[src/rtl/sbc_bus_encoder.sv]
// Syndrome-based, transition-minimising bus encoder.
// Each 6-bit data beat is the target syndrome of the 13-bit bus word. The
// encoder flips the minimum-weight set of wires that moves the current bus
// syndrome onto the new data, so wire toggles equal the weight of the coset
// leader. Saturating word/toggle statistics are kept alongside.

// Minimum-weight coset leader lookup for the 6x13 parity-check matrix H.
// Ties are broken by searching weight 1, then 2, then 3, in ascending column
// order. Every syndrome has a leader of weight 3 or less. The unit-column
// fallback is only a safe default that still produces the correct syndrome.
module coset_leader_lut (
  input  logic [5:0]  syndrome,
  output logic [12:0] leader
);
  localparam logic [5:0] H_COL [0:12] = '{
    6'h01, 6'h02, 6'h04, 6'h08, 6'h10, 6'h20, 6'h3C,
    6'h33, 6'h2A, 6'h15, 6'h1E, 6'h27, 6'h36
  };

  logic found_s;

  // Search for the lowest-weight column set whose XOR equals the syndrome.
  always_comb begin
    leader  = {7'h00, syndrome};
    found_s = 1'b0;
    if (syndrome == 6'h00) begin
      leader  = 13'h0000;
      found_s = 1'b1;
    end else begin
      found_s = 1'b0;
    end
    for (int i = 0; i < 13; i++) begin
      if (!found_s && (H_COL[i] == syndrome)) begin
        leader    = 13'h0000;
        leader[i] = 1'b1;
        found_s   = 1'b1;
      end
    end
    for (int i = 0; i < 13; i++) begin
      for (int j = i + 1; j < 13; j++) begin
        if (!found_s && ((H_COL[i] ^ H_COL[j]) == syndrome)) begin
          leader    = 13'h0000;
          leader[i] = 1'b1;
          leader[j] = 1'b1;
          found_s   = 1'b1;
        end
      end
    end
    for (int i = 0; i < 13; i++) begin
      for (int j = i + 1; j < 13; j++) begin
        for (int k = j + 1; k < 13; k++) begin
          if (!found_s && ((H_COL[i] ^ H_COL[j] ^ H_COL[k]) == syndrome)) begin
            leader    = 13'h0000;
            leader[i] = 1'b1;
            leader[j] = 1'b1;
            leader[k] = 1'b1;
            found_s   = 1'b1;
          end
        end
      end
    end
  end
endmodule

module sbc_bus_encoder #(
  parameter logic [12:0] RESET_BUS = 13'h0000,
  parameter int          CNT_W     = 32
) (
  input  logic             clk,
  input  logic             rst,
  input  logic             in_valid,
  output logic             in_ready,
  input  logic [5:0]       in_data,
  output logic             out_valid,
  input  logic             out_ready,
  output logic [12:0]      bus_out,
  output logic [3:0]       out_toggles,
  input  logic             stats_clr,
  output logic [CNT_W-1:0] stat_words,
  output logic [CNT_W-1:0] stat_toggles
);
  localparam int SUM_W = CNT_W + 1;
  localparam logic [CNT_W-1:0] CNT_MAX = {CNT_W{1'b1}};
  localparam logic [5:0] H_COL [0:12] = '{
    6'h01, 6'h02, 6'h04, 6'h08, 6'h10, 6'h20, 6'h3C,
    6'h33, 6'h2A, 6'h15, 6'h1E, 6'h27, 6'h36
  };

  // Syndrome of a bus word: XOR of the H columns selected by its set bits.
  function automatic logic [5:0] synd(input logic [12:0] v);
    logic [5:0] acc;
    acc = 6'h00;
    for (int j = 0; j < 13; j++) begin
      acc = acc ^ (v[j] ? H_COL[j] : 6'h00);
    end
    return acc;
  endfunction

  // Number of set bits in a 13-bit word (0..13).
  function automatic logic [3:0] popcount13(input logic [12:0] v);
    logic [3:0] cnt;
    cnt = 4'd0;
    for (int j = 0; j < 13; j++) begin
      cnt = cnt + {3'b000, v[j]};
    end
    return cnt;
  endfunction

  logic [12:0]      bus_r;
  logic             out_valid_r;
  logic [3:0]       out_toggles_r;
  logic [CNT_W-1:0] stat_words_r;
  logic [CNT_W-1:0] stat_toggles_r;

  logic [5:0]       syndrome_s;
  logic [12:0]      leader_s;
  logic [3:0]       tog_s;
  logic             accept_s;
  logic [SUM_W-1:0] tog_sum_s;

  coset_leader_lut u_lut (
    .syndrome (syndrome_s),
    .leader   (leader_s)
  );

  // Encode path: syndrome difference, leader weight and handshake.
  // Reset blocks the handshake so no beat is consumed in a reset cycle.
  always_comb begin
    syndrome_s = in_data ^ synd(bus_r);
    tog_s      = popcount13(leader_s);
    in_ready   = !rst && (!out_valid_r || out_ready);
    accept_s   = in_valid && in_ready;
    tog_sum_s  = {1'b0, stat_toggles_r} + SUM_W'(tog_s);
  end

  // Output register: new bus word on accept, drop valid once consumed.
  always_ff @(posedge clk) begin
    if (rst) begin
      bus_r         <= RESET_BUS;
      out_valid_r   <= 1'b0;
      out_toggles_r <= 4'd0;
    end else if (accept_s) begin
      bus_r         <= bus_r ^ leader_s;
      out_valid_r   <= 1'b1;
      out_toggles_r <= tog_s;
    end else if (out_valid_r && out_ready) begin
      out_valid_r   <= 1'b0;
    end else begin
      out_valid_r   <= out_valid_r;
    end
  end

  // Saturating statistics; a clear in an accept cycle counts that beat.
  always_ff @(posedge clk) begin
    if (rst) begin
      stat_words_r   <= '0;
      stat_toggles_r <= '0;
    end else if (stats_clr) begin
      stat_words_r   <= accept_s ? CNT_W'(1) : '0;
      stat_toggles_r <= accept_s ? CNT_W'(tog_s) : '0;
    end else if (accept_s) begin
      stat_words_r   <= (stat_words_r == CNT_MAX) ? CNT_MAX : stat_words_r + CNT_W'(1);
      stat_toggles_r <= tog_sum_s[CNT_W] ? CNT_MAX : tog_sum_s[CNT_W-1:0];
    end else begin
      stat_words_r   <= stat_words_r;
      stat_toggles_r <= stat_toggles_r;
    end
  end

  assign bus_out      = bus_r;
  assign out_valid    = out_valid_r;
  assign out_toggles  = out_toggles_r;
  assign stat_words   = stat_words_r;
  assign stat_toggles = stat_toggles_r;
endmodule
[config.mk]
export PLATFORM = ihp-sg13g2
export DESIGN_NAME = sbc_bus_encoder
export DESIGN_NICKNAME = d
export VERILOG_FILES = /design/src/rtl/sbc_bus_encoder.sv
export SDC_FILE = /design/constraint.sdc
export NUM_CORES = 1
export LEC_CHECK = 0
export BUFFER_PORTS_ARGS = -buffer_cell sg13g2_buf_2
export CORE_MARGIN = 17
export CORE_UTILIZATION = 35
export DETAILED_ROUTE_END_ITERATION = 10
export GPL_TIMING_DRIVEN = 0
export PLACE_DENSITY_LB_ADDON = 0.25
export SYNTH_ARGS = -nofsm -noshare
export SYNTH_HDL_FRONTEND = slang
export SYNTH_SLANG_ARGS = --single-unit
[constraint.sdc]
create_clock -name clk -period 7.77 [get_ports clk]
set_input_delay 2.331 -clock clk [delete_from_list [all_inputs] [get_ports clk]]
set_output_delay 2.331 -clock clk [all_outputs]
set_load 0.02 [all_outputs]
# Word-level counts from Yosys, hierarchy flattened
# Index checks and enable logic that the tools add are counted.
[classes] addsub=14 n_bitwise=14 n_eq_ne=64 muxes=778 reduce_logical=763
[ops] op="13-bit two-way mux" count=365
[ops] op="1-bit two-way mux" count=381
[ops] op="1-bit logical AND" count=380
[ops] op="1-bit logical NOT" count=379
[ops] op="6-bit == test, first input constant" count=32
[ops] op="32-bit two-way mux" count=6
[ops] op="5-bit by 6-bit == test with 1-bit output, first input constant" count=16
[ops] op="6-bit two-way mux" count=13
[ops] op="4-bit by 6-bit == test with 1-bit output, first input constant" count=8
[ops] op="4-bit by 1-bit adder with 4-bit output" count=9
[ops] op="6-bit XOR" count=6
[ops] op="32-bit by 4-bit adder with 33-bit output" count=1
[ops] op="32-bit by 1-bit adder with 32-bit output, second input constant" count=1
[ops] op="32-bit == test, second input constant" count=1
[ops] op="3-bit by 6-bit == test with 1-bit output, first input constant" count=4
[ops] op="5-bit two-way mux" count=3
[ops] op="13-bit XOR" count=1
[ops] op="2-bit by 6-bit == test with 1-bit output, first input constant" count=2
[ops] op="12-bit two-way mux" count=1
[ops] op="6-bit by 5-bit XOR with 6-bit output" count=2
[ops] op="11-bit two-way mux" count=1
[ops] op="10-bit two-way mux" count=1
[ops] op="9-bit two-way mux" count=1
[ops] op="4-bit two-way mux" count=2
[ops] op="16 further kinds" count=17
[totals] output_inout_bits=83 in_bits=11 reg_bits=82 word_cells=1638

# Depth between registers and ports, before layout
# Gate-level depths: netlist of run 1.
[logic_depth] word_depth=1163 mapped_depth=16 mapped_depth_nobuf=12

# Hierarchy
# A second synthesis of run 1 with hierarchy kept.
[unflattened] hier_cells=778 area_unflattened_um2=10807.6
[modules_own_cells] module="sbc_bus_encoder" cells_per_inst=645 seq_area_each_um2=4017.1 area_per_inst_um2=9507.3 instances=1
[modules_own_cells] module="coset_leader_lut" cells_per_inst=133 seq_area_each_um2=0.0 area_per_inst_um2=1300.3 instances=1

# Worst setup path before layout of run 1
# OpenSTA, ideal clock, no wires.
[synth_timing] path_type="input to output" start="input port out_ready" end="output port in_ready" required_ns=5.439 path_buffers=0 t_arrival_ns=2.557 path_slack_ns=2.882 stages=2 path_cell_list="inv_1 > a21oi_1"
[synth_via] elab_chain_cells=2
[synth_lines] item="start, declared" line_no="75" source="input logic out_ready,"
[synth_lines] item="1-bit logical OR" line_no="131" source="in_ready = !rst && (!out_valid_r || out_ready);"
[synth_lines] item="1-bit logical AND" line_no="131"
[synth_lines] item="end, declared" line_no="72" source="output logic in_ready,"
# Every way passes these cells.

==> results of run 1 <==
==> cell families after synthesis <==
family          after synthesis  share of synthesized area (%)
compound gates              168                          17.26
xor+xnor                     51                          7.447
other cells                   2                         0.1460
flops                        80                          39.43
simple gates                325                          29.39
mux                           5                         0.9126
buf+inv                      76                          5.421
==> worst register-to-register path: cells and delay by family, from the launching register on <==
family | cells | stage delay [ns]
buffers and inverters | 6 | 0.77
AOI/OAI and AO/OA | 3 | 0.58
and+or+nand+nor | 6 | 1.04
DFF | 1 | 0.23
xor gates and xnor gates | 3 | 0.74
==> metrics by stage <==
stage                     instance area (um2)  setup slack [ns]  utilization, %  hold WS, ns
after global routing                    12350             2.227           44.20       0.3259
after global placement                  11350             2.500           40.61       0.2895
after floorplan                         10520             2.882               -       0.3334
after detailed placement                11600             2.258           41.52       0.2971
final                                   12350             2.520           44.20       0.3063
after CTS                               12350             2.560           44.20       0.3064
==> cells in the final DEF (no fill, tap or decap), types with 4 or more instances in the layout <==
cell type / count
buf_2: 96
nand2_1: 55
a21oi_1: 63
a21o_1: 12
nor2_1: 80
buf_1: 74
nand3_1: 32
or2_1: 7
and2_1: 31
xor2_1: 16
tiehi: 80
a221oi_1: 23
nor3_1: 46
nor2b_1: 5
xnor2_1: 35
dfrbpq_1: 80
o21ai_1: 57
inv_1: 29
and3_1: 7
mux2_1: 5
nor4_1: 11
or3_1: 4
or4_1: 4
buf_16: 16
and4_1: 18
a22oi_1: 13
nand4_1: 15
nand2b_1: 8
==> path summary, 6_finish.rpt <==
kind	end	slack (ns)	start	cells after the start
worst max register to register	stat_toggles[13]	4.27	bus_out[6]	18
worst min register to register	stat_words[7]	0.31	stat_words[7]	2
worst min-delay path	stat_words[7]	0.31	stat_words[7]	2
worst max-delay path	stat_toggles[13]	2.52	in_data[4]	19
==> area by class of cell <==
cell class	count	area (um2)	area share, %
Sequential cell	80	3919	31.73
Multi-Input combinational cell	549	5469	44.28
Buffer	47	381.0	3.085
Clock buffer	17	749.3	6.067
Tie cell	82	595.1	4.819
Inverter	29	157.9	1.278
Timing Repair Buffer	126	1080	8.741
==> cells in the mapped netlist, drive strengths merged <==
master | instances | share of area (%)
nor2b | 5 | 0.46
nand2b | 8 | 0.73
or2 | 7 | 0.64
buf | 47 | 3.8
xnor2 | 35 | 5.1
o21ai | 57 | 5.2
or4 | 4 | 0.58
a21oi | 63 | 5.7
mux2 | 5 | 0.91
dfrbpq | 80 | 39
a22oi | 13 | 1.4
nand2 | 55 | 4.0
nand4 | 15 | 1.6
and4 | 18 | 2.6
nor2 | 80 | 5.8
a21o | 12 | 1.5
tielo | 1 | 0.073
nand3b | 1 | 0.13
and2 | 31 | 2.8
nor3 | 47 | 4.4
nor4 | 11 | 1.2
or3 | 4 | 0.51
xor2 | 16 | 2.3
inv | 29 | 1.6
nand3 | 32 | 2.9
tiehi | 1 | 0.073
and3 | 7 | 0.89
a221oi | 23 | 3.4
==> registers in the layout (all words and copies together), names as in the netlist <==
name / cells
bus_out: 13
out_toggles: 2
out_valid: 1
stat_toggles: 32
stat_words: 32
==> metal layers <==
metal   global-route usage (%)  vias to the layer above  wire length (um)
Metal1                       -                     2934                 -
Metal2                   19.69                     2545             12310
Metal3                   12.48                      172             10550
Metal4                  0.1954                        6              1091
Metal5                 0.05057                        -                51
==> PnR_summary.wiki, run 1 <==
{| class="wikitable"
! Metric !! Value
|-
| Status || finished with violations
|-
| Violations in the final reports || fanout limit
|-
| Port Buffers || 91
|-
| Category of cells accounting for the largest share of critical-path delay || simple AND/OR/NAND/NOR gates
|-
| Chip Height || 202.5 um
|-
| Setup repair after global routing missed its margin || no
|-
| Number of clock buffers inserted by TritonCTS || 17
|-
| Bufs and invs on worst path || 7
|-
| Number of remaining DRC errors || 0
|-
| Hold buffer count at cts || 0
|-
| Number of tap instances || 0
|-
| Clock tree from TritonCTS || done
|-
| Total number of placement rows || 44
|-
| Avg Cell Area, Syn || 14.06 um2
|-
| Cell count after placement || 913
|-
| Net total in the final layout || 943
|-
| Fmax achieved || 190.5 MHz
|-
| Fill cell count || 1777
|-
| Synth Cell Area || 9941 um2
|-
| Detail-routed net length per standard cell || 25.81 um
|-
| Final cycle utilization of the critical path || 67.56%
|-
| Die Width || 202.5 um
|-
| Portion of the post-synthesis area used by sequential elements || 39.43%
|-
| Synth Warn # || 1
|-
| Final setup violating endpoints || 0
|-
| Critical Path Source Type || input pin
|-
| Cell breakdown of the critical path || buf_2, xor2_1, xor2_1, xnor2_1, buf_2, buf_1, nor2_1, o21ai_1, a221oi_1, nand4_1, nor4_1, or4_1, buf_2, and2_1, buf_4, buf_8, buf_1, nand4_1, a221oi_1
|-
| Antenna fix cells || 0
|-
| Sink Count || 80
|-
| Critical path capture point type || register
|-
| Detailed-placement wirelength estimate || 19.26 mm
|-
| Final Non-Filler Cells || 930
|-
| Number of nets with antenna violations after routing || 0
|-
| Arrival time worst endpoint || 5.40 ns
|-
| Number of iterations in the first detailed-routing pass || 4
|-
| Biggest fanout along the worst timing path || 8
|-
| Final-report max-slew violation count || 0
|-
| Initial drt markers || 306
|-
| Library cell used as clock root buffer || buf_8
|-
| Initial Util || 35.58%
|-
| Final setup TNS || 0 ns
|-
| Time the final worst path needs with I/O delays and setup || 5.250 ns
|-
| Hold/Removal Path Class || reg2reg
|-
| # H-tree levels || 4
|-
| Highest cell delay on the worst timing path || 0.30 ns
|-
| Final setup skew || 0.007861 ns
|-
| Tightest Pin Transition || 0.3839 ns
|-
| Overall global routing resource usage || 7.891%
|-
| Area of the core region || 27940 um2
|-
| Dominant cell type by count on the critical path || buf_2
|-
| Antenna violations before repair || 0
|-
| Max-fanout violation count || 1
|-
| Cell with the biggest individual delay on the critical path || nor2_1
|-
| Fraction of final layout cells sized beyond drive strength 1 || 12.58%
|-
| Wire length of the first global-routing pass || 37.26 mm
|-
| Routed Wire Length || 24.00 mm
|-
| Data required time at the worst endpoint || 7.92 ns
|-
| Vias post-DR || 5657
|-
| RePlAce Congestion || 0.5115
|-
| GRT Residual Overflow || 0
|-
| Via count normalized by instance count || 6.083
|-
| Largest net degree at the start of global routing || 17
|-
| Post-synthesis register bit count || 80
|-
| Clock slew at reported path FFs || 0.03 ns
|-
| Source-to-sink clock delay at the later pin of the worst-skew pair || 0.30 ns
|-
| Number of buffers on the longest clock path || 2
|-
| Worst Setup Path Type || in2reg
|-
| Post-Syn Instances || 707
|-
| Vias in the first global route || 5668
|-
| Post CTS Setup Buffer Count || 0
|-
| Count of cells resized by post-cts repair || 0
|-
| Floorplan die area || 41020 um2
|-
| Synth unique cells || 32
|-
| Max-cap check violation count || 0
|-
| Number of placed I/O pins || 94
|-
| Hold Vio Cnt, Final || 0
|-
| Syn-to-layout area delta || 24.24%
|-
| Worst slew slack as a fraction of its limit || 84.69%
|}
Power of run 1 is not shown: default switching activity piles up to over one toggle a cycle in this logic, so the estimate is an artifact.
==> run 2, diff against run 1 <==
==> constraint.sdc (replaced) <==
create_clock -name clk -period 4.2 [get_ports clk]
set_input_delay 1.26 -clock clk [delete_from_list [all_inputs] [get_ports clk]]
set_output_delay 1.26 -clock clk [all_outputs]
set_load 0.02 [all_outputs]
==> run 2 against run 1 <==
Net effect:
- the flow still finishes with violations (fanout limit)
- die area is the same
- sequential cell count unchanged
- utilization increased by 0.26 points
- sequential share of layout area shrank 0.19 points
- cell count up 0.97%
- worst setup slack got worse by 2.3 ns
- critical path depth is the same
- count of clock-buffer cells in the layout did not move
- non-clock buffer count rose by 9
- wire length is essentially flat
- global-route usage did not move
==> PnR_summary.wiki, run 2 (same netlist as run 1, synthesis figures left out) <==
{| class="wikitable"
! Metric !! Value
|-
| Cell breakdown of the critical path || buf_2, xor2_1, xor2_1, xnor2_1, buf_2, buf_1, nor2_2, o21ai_1, a221oi_1, nand4_1, nor4_1, or4_1, buf_2, and2_1, buf_4, buf_8, buf_1, nand4_1, a221oi_1
|-
| GRT Residual Overflow || 0
|-
| Final-report max-slew violation count || 0
|-
| Source-to-sink clock delay at the later pin of the worst-skew pair || 0.30 ns
|-
| Critical Path Source Type || input pin
|-
| Category of cells accounting for the largest share of critical-path delay || simple AND/OR/NAND/NOR gates
|-
| Largest net degree at the start of global routing || 17
|-
| FF-to-FF path depth || 18
|-
| Chip Height || 202.5 um
|-
| Library cell used as clock root buffer || buf_8
|-
| Non-Filler Cell Area, Final || 12420 um2
|-
| Net total in the final layout || 952
|-
| Vias in the first global route || 5668
|-
| Post-layout worst setup margin || 0.2368 ns
|-
| Area of the core region || 27940 um2
|-
| Syn-to-layout area delta || 24.97%
|-
| Hold/Removal Path Class || reg2reg
|-
| Total number of placement rows || 44
|-
| Number of buffers on the longest clock path || 2
|-
| Worst Setup Path Type || in2reg
|-
| Initial Util || 35.58%
|-
| Most common cell after layout, fill and taps aside || buf_2
|-
| Fmax achieved || 252.3 MHz
|-
| # H-tree levels || 4
|-
| Tightest Pin Transition || 0.3816 ns
|-
| Commonest cells after routing, fill and taps aside || buf_2 (98), buf_1 (81), dfrbpq_1 (80), tiehi (80), nor2_1 (79)
|-
| Dominant cell type by count on the critical path || buf_2
|-
| Highest cell delay on the worst timing path || 0.27 ns
|-
| Max-fanout violation count || 1
|-
| Bufs and invs on worst path || 7
|-
| Number of remaining DRC errors || 0
|-
| Sink Count || 80
|-
| Data required time at the worst endpoint || 4.36 ns
|-
| Max-cap check violation count || 0
|-
| Number of tap instances || 0
|-
| Number of clock buffers inserted by TritonCTS || 17
|-
| Number of iterations in the first detailed-routing pass || 4
|-
| Antenna fix cells || 0
|-
| Detailed-placement wirelength estimate || 19.26 mm
|-
| Floorplan die area || 41020 um2
|-
| Pre-CTS WS || -0.2406 ns
|-
| Worst hold stages || 2
|-
| Beginning of the critical path || in_data[4]
|-
| Critical path capture point type || register
|-
| Number of placed I/O pins || 94
|-
| RePlAce Congestion || 0.5115
|-
| Initial drt markers || 317
|-
| Violations in the final reports || fanout limit
|-
| Detail-routed net length per standard cell || 25.58 um
|-
| Die Width || 202.5 um
|-
| Final setup skew || 0.007278 ns
|-
| Placed cell area || 11600 um2
|-
| Wire length of the first global-routing pass || 37.26 mm
|-
| Reg-to-reg startpoint || bus_out[10]
|-
| Via count normalized by instance count || 6.023
|-
| Fraction of final layout cells sized beyond drive strength 1 || 12.78%
|-
| Instance count on the critical path || 19
|-
| Number of nets with antenna violations after routing || 0
|-
| Overall global routing resource usage || 7.891%
|-
| Routed Wire Length || 24.02 mm
|-
| Final setup violating endpoints || 0
|-
| Arrival time worst endpoint || 4.12 ns
|-
| Worst slew slack as a fraction of its limit || 84.78%
|-
| Status || finished with violations
|-
| Biggest fanout along the worst timing path || 8
|-
| Hold buffer count at cts || 0
|-
| Cell with the biggest individual delay on the critical path || a221oi_1
|-
| Antenna violations before repair || 0
|-
| Final cycle utilization of the critical path || 94.36%
|-
| Vias post-DR || 5656
|-
| Time the final worst path needs with I/O delays and setup || 3.963 ns
|-
| Clock slew at reported path FFs || 0.03 ns
|-
| Clock tree from TritonCTS || done
|-
| Hold Vio Cnt, Final || 0
|-
| Port Buffers || 91
|-
| Worst hold path startpoint || stat_words[13]
|}
[run 2: worst paths after layout]
| path | end | slack [ns] |
|---|---|---|
| hold reg to reg | stat_words[13] | 0.31 |
| hold / removal | stat_words[13] | 0.31 |
| setup reg to reg | stat_toggles[13] | 0.84 |
| setup / recovery | stat_toggles[13] | 0.24 |
[run 2: worst register-to-register path, stage by stage, from the launching register on]
cell and delay, ns:
dfrbpq_1 0.24, xor2_1 0.22, xor2_1 0.31, xnor2_1 0.19, buf_2 0.12, buf_1 0.16, nor2_2 0.20, o21ai_1 0.13
a221oi_1 0.27, nand4_1 0.20, nor4_1 0.15, or4_1 0.15, buf_2 0.10, and2_1 0.09, buf_4 0.12, buf_8 0.09
buf_1 0.17, nand4_1 0.16, a221oi_1 0.15
[run 2: repair_timing]
item,in CTS,in global routing
endpoints found under the setup margin,0,19
setup buffers,0,9
resized for setup,0,1
[run 2: cell type report]
cell class | count | area [um2]
buffer | 47 | 381.0
clock buffer | 17 | 749.3
fill | 1773 | 15520
inverter | 29 | 157.9
multi-input combinational | 549 | 5472
sequential | 80 | 3919
tie | 82 | 595.1
timing repair buffer | 135 | 1149
[run 2: metrics by stage]
step / cells / util, % / setup TNS (ns) / hold WS, ns
after floorplan: 787 / - / 0 / 0.3334
after global placement: 878 / 40.61 / 0 / 0.2895
after detailed placement: 913 / 41.52 / -2.081 / 0.2971
after CTS: 930 / 44.20 / 0 / 0.3064
after global routing: 939 / 44.46 / -0.004463 / 0.3259
final: 939 / 44.46 / 0 / 0.3056
[run 2: per-layer routing]
metal,vias up,share of wire [%],track usage (%),wire length [um]
Metal1,2951,-,-,-
Metal2,2542,51,19.69,12350
Metal3,161,44,12.48,10550
Metal4,2,4.5,0.1954,1088
Metal5,-,0.17,0.05057,41
Power of run 2 is left out for the same reason.
==> run 3, diff against run 2 <==
--- a/config.mk
+++ b/config.mk
@@ -6,9 +6,11 @@
 export NUM_CORES = 1
 export LEC_CHECK = 0
 export BUFFER_PORTS_ARGS = -buffer_cell sg13g2_buf_2
+export CORE_ASPECT_RATIO = 1.4
 export CORE_MARGIN = 17
 export CORE_UTILIZATION = 35
 export DETAILED_ROUTE_END_ITERATION = 10
+export GPL_ROUTABILITY_DRIVEN = 0
 export GPL_TIMING_DRIVEN = 0
 export PLACE_DENSITY_LB_ADDON = 0.25
 export SYNTH_ARGS = -nofsm -noshare
==> run 3 against run 2 <==
Net effect:
- the run still ends with fanout limit unresolved
- worst hold slack worse by 0.0062 ns
- non-clock buffer count down 2
- largest cell class unchanged
- global-route usage up 0.47 points
- register-to-register slack about the same
- via count up 2.4%
- first-iteration DRC count up 44%
- utilization about the same
- cell count down 0.21%
- critical path depth unchanged
- sequential cell count unchanged
- final area down 0.13%
==> PnR_summary.wiki, run 3 (same netlist as run 1, synthesis figures left out) <==
{| class="wikitable"
! Metric !! Value
|-
| Vias post-DR || 5793
|-
| Area of the core region || 27930 um2
|-
| Time the final worst path needs with I/O delays and setup || 3.914 ns
|-
| Antenna fix cells || 0
|-
| Final-report max-slew violation count || 0
|-
| Number of placed I/O pins || 94
|-
| Max-cap check violation count || 0
|-
| Number of tap instances || 0
|-
| FF-to-FF path depth || 18
|-
| Critical Path Source Type || input pin
|-
| Max-fanout violation count || 1
|-
| Reg-to-reg startpoint || bus_out[7]
|-
| Detail-routed net length per standard cell || 27.07 um
|-
| Violations in the final reports || fanout limit
|-
| Total number of placement rows || 52
|-
| Hold Vio Cnt, Final || 0
|-
| Detail Route Metal3 WL || 10.04 mm
|-
| Fill cell count || 1782
|-
| Bufs and invs on worst path || 7
|-
| Data required time at the worst endpoint || 4.35 ns
|-
| Pre-CTS WS || -0.2029 ns
|-
| Category of cells accounting for the largest share of critical-path delay || simple AND/OR/NAND/NOR gates
|-
| Routed Wire Length || 25.37 mm
|-
| Largest net degree at the start of global routing || 17
|-
| Number of iterations in the first detailed-routing pass || 4
|-
| Number of clock buffers inserted by TritonCTS || 17
|-
| Wire length of the first global-routing pass || 38.60 mm
|-
| Flop2flop setup slack || 0.83 ns
|-
| Number of buffers on the longest clock path || 2
|-
| Library cell used as clock root buffer || buf_8
|-
| Detailed-placement wirelength estimate || 20.17 mm
|-
| Initial Util || 35.60%
|-
| Floorplan die area || 41180 um2
|-
| Antenna violations before repair || 0
|-
| # H-tree levels || 4
|-
| Clock tree from TritonCTS || done
|-
| Number of nets with antenna violations after routing || 0
|-
| Capture point of the worst reg-to-reg path || stat_toggles[13]
|-
| Net total in the final layout || 950
|-
| Biggest fanout along the worst timing path || 8
|-
| Setup repair after global routing missed its margin || no
|-
| Most common cell after layout, fill and taps aside || buf_2
|-
| Non-Filler Cell Area, Final || 12410 um2
|-
| Fraction of final layout cells sized beyond drive strength 1 || 12.70%
|-
| Port Buffers || 91
|-
| Via count normalized by instance count || 6.182
|-
| Worst slew slack as a fraction of its limit || 84.68%
|-
| Worst hold stages || 2
|-
| Fmax achieved || 255.5 MHz
|-
| Initial drt markers || 458
|-
| Sink Count || 80
|-
| Highest cell delay on the worst timing path || 0.36 ns
|-
| Status || finished with violations
|-
| Final Non-Filler Cells || 937
|-
| Final cycle utilization of the critical path || 93.20%
|-
| Final setup TNS || 0 ns
|-
| Worst Setup Path Type || in2reg
|-
| Cell with the biggest individual delay on the critical path || xnor2_1
|-
| Post-layout worst setup margin || 0.2858 ns
|-
| Metal4 Wirelength || 1.594 mm
|-
| Hold buffer count at cts || 0
|-
| Clock slew at reported path FFs || 0.03 ns
|-
| Die Width || 176.4 um
|-
| Cell breakdown of the critical path || buf_2, xnor2_1, xnor2_1, xnor2_1, buf_1, buf_1, nor2_1, nand2_1, a21o_1, nand4_1, nor4_1, or4_1, buf_2, and2_1, buf_4, buf_8, buf_1, nand4_1, a221oi_1
|-
| Overall global routing resource usage || 8.363%
|-
| Arrival time worst endpoint || 4.07 ns
|-
| Final setup violating endpoints || 0
|-
| Source-to-sink clock delay at the later pin of the worst-skew pair || 0.30 ns
|-
| Hold Path Sink || stat_toggles[19]
|-
| Cell count after placement || 913
|-
| GRT Residual Overflow || 0
|-
| Commonest cells after routing, fill and taps aside || buf_2 (97), buf_1 (80), dfrbpq_1 (80), tiehi (80), nor2_1 (79)
|-
| Chip Height || 233.4 um
|-
| Worst hold path startpoint || stat_toggles[19]
|-
| Tightest Pin Transition || 0.3841 ns
|-
| Number of remaining DRC errors || 0
|-
| Length of routed wiring on Metal2 || 13.72 mm
|-
| Hold/Removal Path Class || reg2reg
|-
| Final setup skew || 0.01324 ns
|-
| Critical path capture point type || register
|-
| Syn-to-layout area delta || 24.80%
|-
| Placed cell area || 11600 um2
|-
| Vias in the first global route || 5566
|}
[run 3: changes by cell type in the layout (fill, tap and decap cells not counted)]
| cell | change |
|---|---|
| buf_2 | -1 |
| buf_1 | -1 |
[run 3: worst max-delay path by stage]
stage,slack (ns),endpoint,from,depth (start not counted)
floorplan,0.69,stat_toggles[13],in_data[2],15
global placement,0.009,stat_toggles[13],in_data[2],14
detailed placement,-0.20,stat_toggles[13],in_data[4],19
CTS,0.1,stat_toggles[13],in_data[4],19
global route,0.03,stat_toggles[13],in_data[4],19
finish,0.29,stat_toggles[13],in_data[1],19
[run 3: metal layers]
metal | part of all wire (%) | GRT usage, %
Metal5 | 0.051 | 0
Metal4 | 6.3 | 0.4649
Metal3 | 40 | 11.22
Metal2 | 54 | 23.13
[run 3: cell type report]
type                    instances  area (um2)  share of cell area [%]
plain buffers                  47       381.0                   3.071
clock buffers                  17       749.3                   6.040
inverters                      29       157.9                   1.272
multi-input cells             549        5472                   44.11
flip-flops and latches         80        3919                   31.59
tie cells                      82       595.1                   4.797
repair buffers                133        1132                   9.125
[run 3: stage by stage]
stage	hold WS, ns	util, %
floorplan	0.3334	-
global placement	0.2864	40.63
detailed placement	0.2944	41.54
CTS	0.3042	44.22
global route	0.3164	44.43
finish	0.2994	44.43
[run 3: repair_timing]
action | CTS | global route
setup endpoints to repair | 0 | 24
setup buffers | 0 | 7
gates resized for setup | 0 | 1
[run 3: worst reg2reg max path: stages, from the launching register on]
cell      delay (ns)
dfrbpq_1        0.26
xor2_1          0.27
xor2_1          0.24
xnor2_1         0.35
buf_1           0.18
buf_1           0.21
nor2_1          0.20
nand2_1         0.10
a21o_1          0.15
nand4_1         0.14
nor4_1          0.16
or4_1           0.15
buf_2           0.09
and2_1          0.09
buf_4           0.11
buf_8           0.08
buf_1           0.16
nand4_1         0.15
a221oi_1        0.15
Power of run 3 is left out for the same reason.
